### src/rtl/peripheral_ahb3_pkg.sv
// Shared AHB3-Lite encodings, the slave response state type and the
// byte-enable helper used by the MPRAM AHB front-end.
package peripheral_ahb3_pkg;

   // HTRANS encodings
   localparam logic [1:0] HTRANS_IDLE   = 2'b00;
   localparam logic [1:0] HTRANS_BUSY   = 2'b01;
   localparam logic [1:0] HTRANS_NONSEQ = 2'b10;
   localparam logic [1:0] HTRANS_SEQ    = 2'b11;

   // HSIZE encodings (only the ones a <=64-bit bus can legally carry)
   localparam logic [2:0] HSIZE_BYTE  = 3'b000;
   localparam logic [2:0] HSIZE_HWORD = 3'b001;
   localparam logic [2:0] HSIZE_WORD  = 3'b010;
   localparam logic [2:0] HSIZE_DWORD = 3'b011;

   // HRESP encodings
   localparam logic HRESP_OKAY  = 1'b0;
   localparam logic HRESP_ERROR = 1'b1;

   // Response state: OK, first ERROR cycle (wait), second ERROR cycle (ready)
   typedef enum logic [1:0] {
      ST_OK   = 2'b00,
      ST_ERR1 = 2'b01,
      ST_ERR2 = 2'b10
   } ahb_state_e;

   // Byte enables for a transfer of 2**hsize bytes starting at byte lane
   // addr_lsb, on a bus of up to 8 byte lanes. Narrower buses take the low bits.
   function automatic logic [7:0] gen_be(input logic [2:0] hsize,
                                         input logic [2:0] addr_lsb);
      logic [7:0] mask;
      case (hsize)
         HSIZE_BYTE:  mask = 8'h01;
         HSIZE_HWORD: mask = 8'h03;
         HSIZE_WORD:  mask = 8'h0F;
         default:     mask = 8'hFF;
      endcase
      return mask << addr_lsb;
   endfunction

endpackage

### src/rtl/peripheral_mpram_ahb3_slave.sv
// AHB3-Lite slave front-end for the 1R1W inferred RAM. Zero wait states on
// OKAY transfers; writes are issued in their data phase; a read that hits
// the word being written in the same cycle is served from a bypass register;
// illegal transfers get the two-cycle ERROR response.
module peripheral_mpram_ahb3_slave
   import peripheral_ahb3_pkg::*;
#(
   parameter int HADDR_SIZE = 32,
   parameter int HDATA_SIZE = 32,
   parameter int MEM_ABITS  = 10
) (
   input  logic                    clk_i,
   input  logic                    rst_ni,
   // AHB side
   input  logic                    ahb3_hsel_i,
   input  logic [HADDR_SIZE-1:0]   ahb3_haddr_i,
   input  logic [HDATA_SIZE-1:0]   ahb3_hwdata_i,
   output logic [HDATA_SIZE-1:0]   ahb3_hrdata_o,
   input  logic                    ahb3_hwrite_i,
   input  logic [2:0]              ahb3_hsize_i,
   input  logic [2:0]              ahb3_hburst_i,
   input  logic [3:0]              ahb3_hprot_i,
   input  logic [1:0]              ahb3_htrans_i,
   input  logic                    ahb3_hmastlock_i,
   output logic                    ahb3_hreadyout_o,
   input  logic                    ahb3_hready_i,
   output logic                    ahb3_hresp_o,
   // RAM side
   output logic [MEM_ABITS-1:0]    waddr_o,
   output logic [HDATA_SIZE-1:0]   din_o,
   output logic                    we_o,
   output logic [HDATA_SIZE/8-1:0] be_o,
   output logic [MEM_ABITS-1:0]    raddr_o,
   input  logic [HDATA_SIZE-1:0]   dout_i
);

   localparam int BE_W = HDATA_SIZE / 8;
   localparam int LB   = $clog2(BE_W);

   // Handshake: an address phase is taken only when hsel, the global HREADY
   // and an active HTRANS (NONSEQ/SEQ) coincide; the data phase that follows
   // always completes with zero wait states unless the transfer was illegal,
   // in which case hreadyout is held low for exactly one ERROR cycle.

   ahb_state_e state_q, state_d;

   logic                 wr_pend_q, wr_pend_d;
   logic [MEM_ABITS-1:0] waddr_q, waddr_d;
   logic [BE_W-1:0]      be_q, be_d;
   logic                 byp_hit_q, byp_hit_d;
   logic [HDATA_SIZE-1:0] byp_data_q, byp_data_d;
   logic [BE_W-1:0]      byp_be_q, byp_be_d;

   logic                 acc;
   logic                 illegal;
   logic                 too_big;
   logic                 misaligned;
   logic [2:0]           addr_lsb;
   logic [7:0]           size_mask;
   logic [7:0]           be_full;
   logic [BE_W-1:0]      be_new;
   logic [MEM_ABITS-1:0] word_addr;
   logic                 unused_sig;

   // Byte-lane offset inside a bus word; an 8-bit bus has none.
   if (LB == 0) begin : g_lsb_none
      assign addr_lsb = 3'd0;
   end else begin : g_lsb
      assign addr_lsb = 3'(ahb3_haddr_i[LB-1:0]);
   end

   // Upper HADDR bits fall off here, so the address space wraps on the RAM.
   assign word_addr  = ahb3_haddr_i[MEM_ABITS+LB-1:LB];
   assign acc        = ahb3_hsel_i & ahb3_hready_i &
                       ((ahb3_htrans_i == HTRANS_NONSEQ) | (ahb3_htrans_i == HTRANS_SEQ));
   assign size_mask  = (8'd1 << ahb3_hsize_i) - 8'd1;
   assign misaligned = |({5'd0, addr_lsb} & size_mask);
   assign too_big    = ahb3_hsize_i > 3'(LB);
   assign illegal    = too_big | misaligned;
   assign be_full    = gen_be(ahb3_hsize_i, addr_lsb);
   assign be_new     = be_full[BE_W-1:0];

   // Reads have no side effects, so the RAM read address simply follows HADDR.
   assign raddr_o = word_addr;
   assign waddr_o = waddr_q;
   assign be_o    = be_q;
   assign we_o    = wr_pend_q;
   assign din_o   = ahb3_hwdata_i;

   assign unused_sig = ^{ahb3_hburst_i, ahb3_hprot_i, ahb3_hmastlock_i,
                         ahb3_haddr_i, be_full};

   // Response state register
   always_ff @(posedge clk_i or negedge rst_ni) begin
      if (!rst_ni) state_q <= ST_OK;
      else         state_q <= state_d;
   end

   // Response next-state and HREADYOUT/HRESP decode
   always_comb begin
      state_d          = state_q;
      ahb3_hreadyout_o = 1'b1;
      ahb3_hresp_o     = HRESP_OKAY;
      case (state_q)
         ST_OK: begin
            if (acc && illegal) state_d = ST_ERR1;
         end
         ST_ERR1: begin
            ahb3_hreadyout_o = 1'b0;
            ahb3_hresp_o     = HRESP_ERROR;
            state_d          = ST_ERR2;
         end
         ST_ERR2: begin
            ahb3_hresp_o = HRESP_ERROR;
            state_d      = (acc && illegal) ? ST_ERR1 : ST_OK;
         end
         default: state_d = ST_OK;
      endcase
   end

   // Address-phase decode: latch legal writes, arm the bypass on a
   // read that targets the word whose write is committing this cycle.
   always_comb begin
      wr_pend_d  = 1'b0;
      waddr_d    = waddr_q;
      be_d       = be_q;
      byp_hit_d  = 1'b0;
      byp_data_d = byp_data_q;
      byp_be_d   = byp_be_q;
      if (acc && !illegal) begin
         if (ahb3_hwrite_i) begin
            wr_pend_d = 1'b1;
            waddr_d   = word_addr;
            be_d      = be_new;
         end else if (wr_pend_q && (word_addr == waddr_q)) begin
            byp_hit_d  = 1'b1;
            byp_data_d = ahb3_hwdata_i;
            byp_be_d   = be_q;
         end
      end
   end

   // Write latches and bypass registers
   always_ff @(posedge clk_i or negedge rst_ni) begin
      if (!rst_ni) begin
         wr_pend_q  <= 1'b0;
         waddr_q    <= '0;
         be_q       <= '0;
         byp_hit_q  <= 1'b0;
         byp_data_q <= '0;
         byp_be_q   <= '0;
      end else begin
         wr_pend_q  <= wr_pend_d;
         waddr_q    <= waddr_d;
         be_q       <= be_d;
         byp_hit_q  <= byp_hit_d;
         byp_data_q <= byp_data_d;
         byp_be_q   <= byp_be_d;
      end
   end

   // Read data: per-lane merge of bypassed write bytes over the RAM output
   always_comb begin
      ahb3_hrdata_o = dout_i;
      for (int k = 0; k < BE_W; k++) begin
         if (byp_hit_q && byp_be_q[k]) ahb3_hrdata_o[k*8 +: 8] = byp_data_q[k*8 +: 8];
      end
   end

endmodule
### config.mk
export PLATFORM = asap7
export DESIGN_NAME = peripheral_mpram_ahb3_slave
export DESIGN_NICKNAME = d
export VERILOG_FILES = /design/src/rtl/peripheral_ahb3_pkg.sv /design/src/rtl/peripheral_mpram_ahb3_slave.sv
export SDC_FILE = /design/constraint.sdc
export NUM_CORES = 1
export LEC_CHECK = 0
export BUFFER_PORTS_ARGS = -buffer_cell BUFx2_ASAP7_75t_R
export CAP_MARGIN = 20
export CELL_PAD_IN_SITES_DETAIL_PLACEMENT = 2
export CELL_PAD_IN_SITES_GLOBAL_PLACEMENT = 2
export CORE_MARGIN = 1
export CORE_UTILIZATION = 28
export CORNER = BC
export CTS_BUF_LIST = BUFx2_ASAP7_75t_R
export CTS_CLUSTER_SIZE = 28
export DETAILED_ROUTE_END_ITERATION = 12
export PLACE_DENSITY_LB_ADDON = 0.1
export SYNTH_ARGS = -nofsm -noshare
export SYNTH_HDL_FRONTEND = slang
export SYNTH_SLANG_ARGS = --single-unit
### constraint.sdc
# times in ps, capacitances in fF
create_clock -name clk_i -period 240 [get_ports clk_i]
set_input_delay 24 -clock clk_i [delete_from_list [all_inputs] [get_ports clk_i]]
set_output_delay 24 -clock clk_i [all_outputs]
set_load 2 [all_outputs]
==> results of run 1 <==
## area by class of cell
class                           instances  area, µm²  share of cell area (%)
Clock buffer                            5      0.365                   0.559
Clock inverter                          1     0.0583                  0.0894
Inverter                               57       2.49                    3.82
Multi-Input combinational cell        214       22.5                    34.5
Sequential cell                        54       20.5                    31.4
Tap cell                               98       2.86                    4.38
Tie cell                               54       2.36                    3.62
Timing Repair Buffer                  191       14.1                    21.6
## worst register-to-register path, stage by stage, from the launching register on
cell and delay [ps]:
DFFASRHQNx1 55, XNOR2x2 28, OR4x2 46, BUFx3 33
OR5x1 37, OA21x2 14
## state kept, by name (all words and copies together) (netlist names)
| name | flops |
|---|---|
| be_o | 4 |
| byp_be_q | 4 |
| byp_data_q | 32 |
| byp_hit_q | 1 |
| state_q | 2 |
| waddr_o | 10 |
| we_o | 1 |
## through the flow
step | std cells | instance area (µm²)
after detailed placement | 661 | 64.3
after global routing | 674 | 65.2
after global placement | 661 | 64.3
final | 674 | 65.2
after floorplan | 449 | 53.5
after CTS | 674 | 65.2
## report_power, final
group          switching, mW  internal (mW)  leakage (nW)
clock                  0.105         0.0301         0.250
sequential            0.0183          0.231          5.53
combinational          0.130          0.129          25.7
## what timing repair did
action                                  4_1_cts  5_1_grt
endpoints found under the hold margin         5        0
hold buffers                                  7        0
endpoints found under the setup margin        0        0
## synthesized netlist by cell type (all sizes together)
master,count
NOR2,35
OR4,5
NAND2,2
OAI21,1
DFFASRHQN,54
OR3,3
XOR2,8
NAND3,1
OR2,6
AND3,9
AND2,3
OR5,38
AO21,45
AND5,2
INV,57
AO211,1
AOI211,2
AND4,5
TIEHI,1
OA21,39
BUF,70
XNOR2,9
## layer usage
metal	global-route usage, %	wire (µm)
M2	14.4	549
M3	14.6	672
M4	2.89	99
M5	2.48	79
M6	0	0
M7	0	0
## logic make-up (layout without fill, tap and decap cells)
family / count (synthesis) / after routing / share of synthesized area, %
buffers and inverters: 127 / 254 / 16.0
AND/OR/NAND/NOR: 109 / 109 / 21.7
AO/OA/AOI/OAI: 88 / 88 / 16.8
flip-flops: 54 / 54 / 40.0
XOR/XNOR: 17 / 17 / 5.41
other: 1 / 54 / 0.0855
## path summary, 6_finish.rpt
| check | end | slack (ps) | cells after the start |
|---|---|---|---|
| max reg2reg | byp_data_q[0] | 26 | 5 |
| min reg2reg | be_o[0] | 39 | 1 |
| min in group clk_i | waddr_o[8] | 4 | 3 |
| max | ahb3_hrdata_o[6] | 25 | 4 |
| max in group asynchronous | byp_data_q[24] | 180 | 1 |
| min | byp_data_q[28] | -7 | 1 |
==> flow_summary.ini, run 1 <==
[global_routing]
track_usage_pct = 7.05
grt_pass1_vias = 4382
grt_max_degree = 55
grt_pass1_wl_mm = 2.19
grt_overflow = 0

[logic_synthesis]
syn_area_um2 = 51.2
seq_area_frac_synth_pct = 40.0
yosys.area.top_type = DFFASRHQNx1
synthTopCellsByArea = DFFASRHQNx1 (40%), OR5x1 (8.7%), BUFx2 (8.4%)
yosys_warnings = 1
avgSynthCellArea_um2 = 0.129
synth_top_area_share_pct = 40.0
synth_cell_types = 27
synth_cells = 396
ys_ff_latch = 54

[sta]
fin_skew_ps = 4.28
finalHoldViolCount = 2
rsz0062_at_grt = false
tns_ps = 0
relSlewSlack_pct = 27.1
tightest_slew_ps = 233
min_period_over_period_pct = 89.6
layout_min_cycle_time_ps = 215
finalSetupViolations = 0
fmax_ghz = 4.65
fin_ws_ps = 25.0
whs_ps = -6.68
maxSlewViolCount = 0

[die]
die_w_um = 15.5
die_h_um = 15.5
start_util_pct = 28.8
die_area_um2 = 241
core_area_um2 = 178
io_pins = 205
rows = 49

[power]
power_density_mw_per_mm2 = 9870
p_total_uw = 644
peakVddDrop_v = 0.00260
leakagePower_nw = 31.5

[placement]
hpwl_mm = 1.05
io_buffers = 175
place_ws_ps = 30.5
gp_congestion = 0.534

[layout]
diodes = 0
utilization_pct = 36.7
nNetsFinal = 691
layout.cells.most_common_list = BUFx2 (187), INVx1 (57), DFFASRHQNx1 (54), TIEHIx1 (54), AO21x1 (45)
final_layout_size_suffix_gt1_share_pct = 45.5
fillers = 1152
final_common_cell = BUFx2
syn_to_final_growth_pct = 27.4

[clocking]
cts_buffers = 5
clock_path_buffers = 2
cts_resized = 0
cts_setup_buffers = 0
clockRootBuffer = BUFx2
cts_tree = built
clk_latency_ps = 44
htree_num_levels = 2
cts.clk_slew.worst_paths_ps = 34
cts_sinks = 54

[critical_path]
slowest_delay_ps = 54
path_delay_family = flip-flops
crit_start = byp_hit_q
worstPathArrival_ps = 191
path_cells = OR2x2 > NOR2x1 > AO21x1 > BUFx2
r2r_start = waddr_o[3]
crit_path_top_delay_cell = DFFASRHQNx1
worstSetupPathType = flip-flop to primary output
cp.required_ps = 216
endpoint_kind = primary output
path_buf_inv = 1
cp-start-kind = flip-flop
worstPathMaxFanout = 16

[run]
max-cap-violations = 0

[routing]
vias_per_cell = 6.13
drt-pass1-iter-count = 3
num_vias = 4132
ant_nets = 0
wirelength_mm = 1.40
dr.first_iter.drc_count = 65
drc = 0
routedWlPerCell_um = 2.08

[status]
status = finished, violations left
violations = negative hold slack

[min_path]
hp-class = input port to async pin
No activity file was read; power rests on OpenSTA's default activity.
==> run 2, diff against run 1 <==
--- a/config.mk
+++ b/config.mk
@@ -16,6 +16,7 @@
 export CTS_CLUSTER_SIZE = 28
 export DETAILED_ROUTE_END_ITERATION = 12
 export PLACE_DENSITY_LB_ADDON = 0.1
+export SETUP_SLACK_MARGIN = 50.0
 export SYNTH_ARGS = -nofsm -noshare
 export SYNTH_HDL_FRONTEND = slang
 export SYNTH_SLANG_ARGS = --single-unit
==> run 2 against run 1 <==
The flow now finishes without violations; non-clock buffer count rose by 30; cell area rose by 8.1%; flip-flop and latch count did not move; clock power rose by 14%; core utilization rose by 3.0 points; first-iteration DRC count rose by 20%; clock skew rose by 0.22 ps; critical path depth rose by 4; count of clock-buffer cells in the layout rose by 2; worst hold slack improved by 7.9 ps; fmax rose by 3.3%; highest routed layer unchanged.
==> flow_summary.ini, run 2 (synthesized netlist as in run 1, its figures left out) <==
[power]
intPower_uw = 426
switching_power_uw = 275
seqPwrFrac_pct = 35.0
p_clk_share_pct = 22.0
power_density_mw_per_mm2 = 9940
switching_share_pct = 39.2
p_comb_share_pct = 43.1
leakagePower_nw = 39.1
peakVddDrop_v = 0.00322

[sta]
finalSetupViolations = 0
fin_skew_ps = 4.50
maxSlewViolCount = 0
relSlewSlack_pct = 63.2
rsz0062_at_grt = true
tightest_slew_ps = 118
fmax_ghz = 4.80
tns_ps = 0
whs_ps = 1.26
min_period_over_period_pct = 86.7
finalHoldViolCount = 0
layout_min_cycle_time_ps = 208

[critical_path]
crit_path_top_delay_cell = DFFASRHQNx1
worstPathArrival_ps = 252
endpoint_kind = flip-flop
slowest_delay_ps = 48
path_delay_family = simple AND/OR/NAND/NOR gates
path_cells = BUFx3 > BUFx6f > NOR2x2 > OR5x1 > BUFx6f > BUFx6f > OR5x1 > OA21x2
cp.required_ps = 284
worstSetupPathType = flip-flop to flip-flop
worstPathMaxFanout = 4
crit_top_cell = BUFx6f
cp-start-kind = flip-flop
path_buf_inv = 4

[layout]
multi_input_area_um2 = 23.6
nNetsFinal = 725
largest-register = byp_data_q
final_common_cell = BUFx2
final_layout_size_suffix_gt1_share_pct = 49.8
fillers = 1178
seq_area_um2 = 20.5
layout.cells.most_common_list = BUFx2 (179), INVx1 (57), DFFASRHQNx1 (54), TIEHIx1 (54), AO21x1 (45)
largest_reg_flops = 32
syn_to_final_growth_pct = 37.8
diodes = 0

[clocking]
cts.clk_slew.worst_paths_ps = 36
htree_num_levels = 2
clockRootBuffer = BUFx2
cts_sinks = 54
cts_buffers = 5
clock_path_buffers = 2
clk_latency_ps = 45
cts_tree = built

[global_routing]
grt_pass1_vias = 4650
grt_pass1_wl_mm = 2.40
grt_max_degree = 40
track_usage_pct = 7.87
grt_overflow = 0

[die]
core_area_um2 = 178
die_w_um = 15.5
die_area_um2 = 241
rows = 49
die_h_um = 15.5
start_util_pct = 28.8
io_pins = 205

[status]
status = finished clean

[placement]
gp_congestion = 0.541
hpwl_mm = 1.08
io_buffers = 175

[routing]
drc = 0
ant_nets = 0
num_vias = 4430
wirelength_mm = 1.61
drt-pass1-iter-count = 4
routedWlPerCell_um = 2.27
vias_per_cell = 6.24
dr.first_iter.drc_count = 78

[min_path]
hp-class = input port to async pin

[run]
max-cap-violations = 0
run 2: cell count changes in the layout (fill, tap and decap cells not counted), moves of 2 or more:
cell     previous run  this run
BUFx3               8        31
BUFx6f              1        15
BUFx2             187       179
NOR2x1             35        28
NOR2x2              0         7
OR2x6               0         3
BUFx12f             0         2
run 2: power by group through the flow:
stage               registers, mW  logic [mW]  clock network [mW]
floorplan                   0.254       0.164                   0
finish                      0.245       0.302               0.154
CTS                         0.245       0.292               0.159
global route                0.247       0.316               0.169
detailed placement          0.256       0.260                   0
global placement            0.256       0.258                   0
run 2: final timing paths:
check	start	endpoint	slack [ps]	depth (start not counted)
worst max-delay path	waddr_o[4]	byp_data_q[16]	32	8
worst min-delay path	rst_ni	byp_data_q[28]	1	2
worst max register to register	waddr_o[4]	byp_data_q[16]	32	8
worst min register to register	be_o[0]	be_o[0]	39	1
max in group asynchronous	rst_ni	waddr_o[6]	167	3
min in group clk_i	ahb3_haddr_i[6]	waddr_o[4]	8	3
run 2: repair_timing:
item	4_1_cts	5_1_grt
setup endpoints to repair	69	69
hold buffers	11	5
pin swaps	9	8
gates resized for setup	39	21
endpoints found under the hold margin	38	4
cloned	5	4
setup buffers	11	5
run 2: final cells by class:
cell class / count / area share [%]
clock buffers: 7 / 0.724
clock inverters: 1 / 0.103
inverters: 57 / 3.54
multi-input cells: 218 / 33.4
flip-flops and latches: 54 / 29.0
well taps: 98 / 4.05
tie cells: 54 / 3.35
repair buffers: 221 / 25.8
run 2: per-layer routing:
metal	track usage [%]	vias up	wire length (µm)
M2	16.2	2398	629
M5	3.10	0	97
M1	-	1680	-
M3	16.1	253	771
M4	2.92	99	112
M7	0	-	0
M6	0	0	0
run 2: through the flow:
step	power, mW	cells	cell area [µm²]	util (%)	setup slack (ps)
floorplan	0.418	449	53.5	-	51.1
global placement	0.514	661	64.3	36.2	34.3
detailed placement	0.516	661	64.3	36.2	33.0
CTS	0.696	696	68.3	38.4	33.3
global route	0.731	710	70.5	39.6	25.9
finish	0.701	710	70.5	39.6	31.8
run 2: worst register-to-register path: stages, from the launching register on:
cell and delay, ps:
DFFASRHQNx1 48, BUFx3 17, BUFx6f 13, NOR2x2 7, OR5x1 40, BUFx6f 19
BUFx6f 17, OR5x1 33, OA21x2 14
==> run 3, diff against run 2 <==
--- a/config.mk
+++ b/config.mk
@@ -6,7 +6,7 @@
 export NUM_CORES = 1
 export LEC_CHECK = 0
 export BUFFER_PORTS_ARGS = -buffer_cell BUFx2_ASAP7_75t_R
-export CAP_MARGIN = 20
+export CAP_MARGIN = 25
 export CELL_PAD_IN_SITES_DETAIL_PLACEMENT = 2
 export CELL_PAD_IN_SITES_GLOBAL_PLACEMENT = 2
 export CORE_MARGIN = 1
@@ -16,6 +16,7 @@
 export CTS_CLUSTER_SIZE = 28
 export DETAILED_ROUTE_END_ITERATION = 12
 export PLACE_DENSITY_LB_ADDON = 0.1
+export RECOVER_POWER = 25
 export SETUP_SLACK_MARGIN = 50.0
 export SYNTH_ARGS = -nofsm -noshare
 export SYNTH_HDL_FRONTEND = slang
==> run 3 against run 2 <==
Cell area down 0.10%; non-clock buffer count unchanged; worst hold slack worse by 0.46 ps; register-to-register slack hardly changed; via count about the same; sequential share of layout area is essentially flat; fmax hardly changed; critical path type unchanged; critical endpoint unchanged; largest power group unchanged.
==> flow_summary.ini, run 3 (synthesized netlist as in run 1, its figures left out) <==
[sta]
min_period_over_period_pct = 86.7
maxSlewViolCount = 0
tightest_slew_ps = 115
tns_ps = 0
relSlewSlack_pct = 64.1
whs_ps = 0.805
finalSetupViolations = 0
fmax_ghz = 4.80
layout_min_cycle_time_ps = 208
rsz0062_at_grt = true
fin_ws_ps = 31.8
fin_skew_ps = 4.49
finalHoldViolCount = 0

[power]
peakVddDrop_v = 0.00322
leakagePower_nw = 39.1
power_density_mw_per_mm2 = 9940

[critical_path]
path_buf_inv = 4
path_cells = BUFx3 > BUFx6f > NOR2x2 > OR5x1 > BUFx6f > BUFx6f > OR5x1 > OA21x2
cp.required_ps = 284
cp-start-kind = flip-flop
crit_top_cell = BUFx6f
worstPathArrival_ps = 252
crit_start = waddr_o[4]
path_delay_family = simple AND/OR/NAND/NOR gates
worstRegToRegCells = 8
r2r-end = byp_data_q[16]
worstPathMaxFanout = 4
endpoint_kind = flip-flop
endpoint = byp_data_q[16]
reg2reg_setup_slack_ps = 32
slowest_delay_ps = 48
crit_path_top_delay_cell = DFFASRHQNx1
worstSetupPathType = flip-flop to flip-flop
path_depth = 8
r2r_start = waddr_o[4]

[placement]
gp_congestion = 0.541
io_buffers = 175
hpwl_mm = 1.08
dp.cells = 661
place_area_um2 = 64.3
place_ws_ps = 33.0

[layout]
seq_area_um2 = 20.5
final_common_cell = BUFx2
final_layout_size_suffix_gt1_share_pct = 49.8
layout.cells.most_common_list = BUFx2 (180), INVx1 (57), DFFASRHQNx1 (54), TIEHIx1 (54), AO21x1 (45)
design_area_um2 = 70.4
multi_input_area_um2 = 23.6
syn_to_final_growth_pct = 37.6
diodes = 0
fillers = 1177
fin_cells = 710
nNetsFinal = 725
largest-register = byp_data_q
largest_reg_flops = 32

[die]
die_h_um = 15.5
rows = 49
die_area_um2 = 241
io_pins = 205
core_area_um2 = 178
die_w_um = 15.5
start_util_pct = 28.8

[status]
status = finished clean

[clocking]
cts_tree = built
clock_path_buffers = 2
htree_num_levels = 2
cts.clk_slew.worst_paths_ps = 36
cts_sinks = 54
clockRootBuffer = BUFx2
cts_buffers = 5
clk_latency_ps = 45

[global_routing]
track_usage_pct = 7.87
grt_overflow = 0
grt_max_degree = 40
grt_pass1_vias = 4650
grt_pass1_wl_mm = 2.40

[run]
max-cap-violations = 0

[routing]
wirelength_mm = 1.61
drc = 0
dr.first_iter.drc_count = 77
ant_nets = 0
num_vias = 4434
routedWlPerCell_um = 2.27
vias_per_cell = 6.25
drt-pass1-iter-count = 4

[min_path]
hp-class = input port to async pin
## run 3: power by group
group | switching (mW) | internal [mW] | leakage (nW)
clock network | 0.112 | 0.0416 | 0.353
registers | 0.0142 | 0.231 | 5.53
logic | 0.148 | 0.153 | 33.2
## run 3: repair_timing
item | 4_1_cts | 5_1_grt
gates cloned | 5 | 4
resized for setup | 39 | 21
pin swaps | 9 | 8
setup endpoints to repair | 69 | 69
hold buffers | 11 | 5
setup buffers | 11 | 5
endpoints found under the hold margin | 38 | 4
## run 3: layout make-up
cell class / instances / area share, %
clock inverters: 1 / 0.103
flip-flops and latches: 54 / 29.1
inverters: 57 / 3.54
multi-input cells: 218 / 33.5
tie cells: 54 / 3.35
well taps: 98 / 4.06
repair buffers: 221 / 25.7
clock buffers: 7 / 0.724
## run 3: how the worst min path moves through the flow
stage                endpoint  slack, ps  cells past startpoint
2_1_floorplan         be_o[0]          7                      0
3_3_place_gp          be_o[0]         38                      1
3_5_place_dp          be_o[0]         38                      1
4_1_cts            waddr_o[9]       0.05                      3
5_1_grt        byp_data_q[28]        0.6                      2
6_report       byp_data_q[28]        0.8                      2
## run 3: metrics by stage
step / util (%) / total power, mW
global route: 39.6 / 0.730
floorplan: - / 0.418
finish: 39.6 / 0.700
global placement: 36.2 / 0.514
CTS: 38.4 / 0.696
detailed placement: 36.2 / 0.516
## run 3: worst register-to-register path, stage by stage, from the launching register on
cell	delay [ps]
DFFASRHQNx1	48
BUFx3	17
BUFx6f	13
NOR2x2	7
OR5x1	40
BUFx6f	19
BUFx6f	17
OR5x1	33
OA21x2	14
## run 3: layer usage
metal | track usage, % | wire length [µm] | vias to the layer above
M1 | - | - | 1680
M2 | 16.2 | 629 | 2402
M3 | 16.1 | 771 | 253
M4 | 2.92 | 112 | 99
M5 | 3.10 | 97 | 0
M6 | 0 | 0 | 0
M7 | 0 | 0 | -
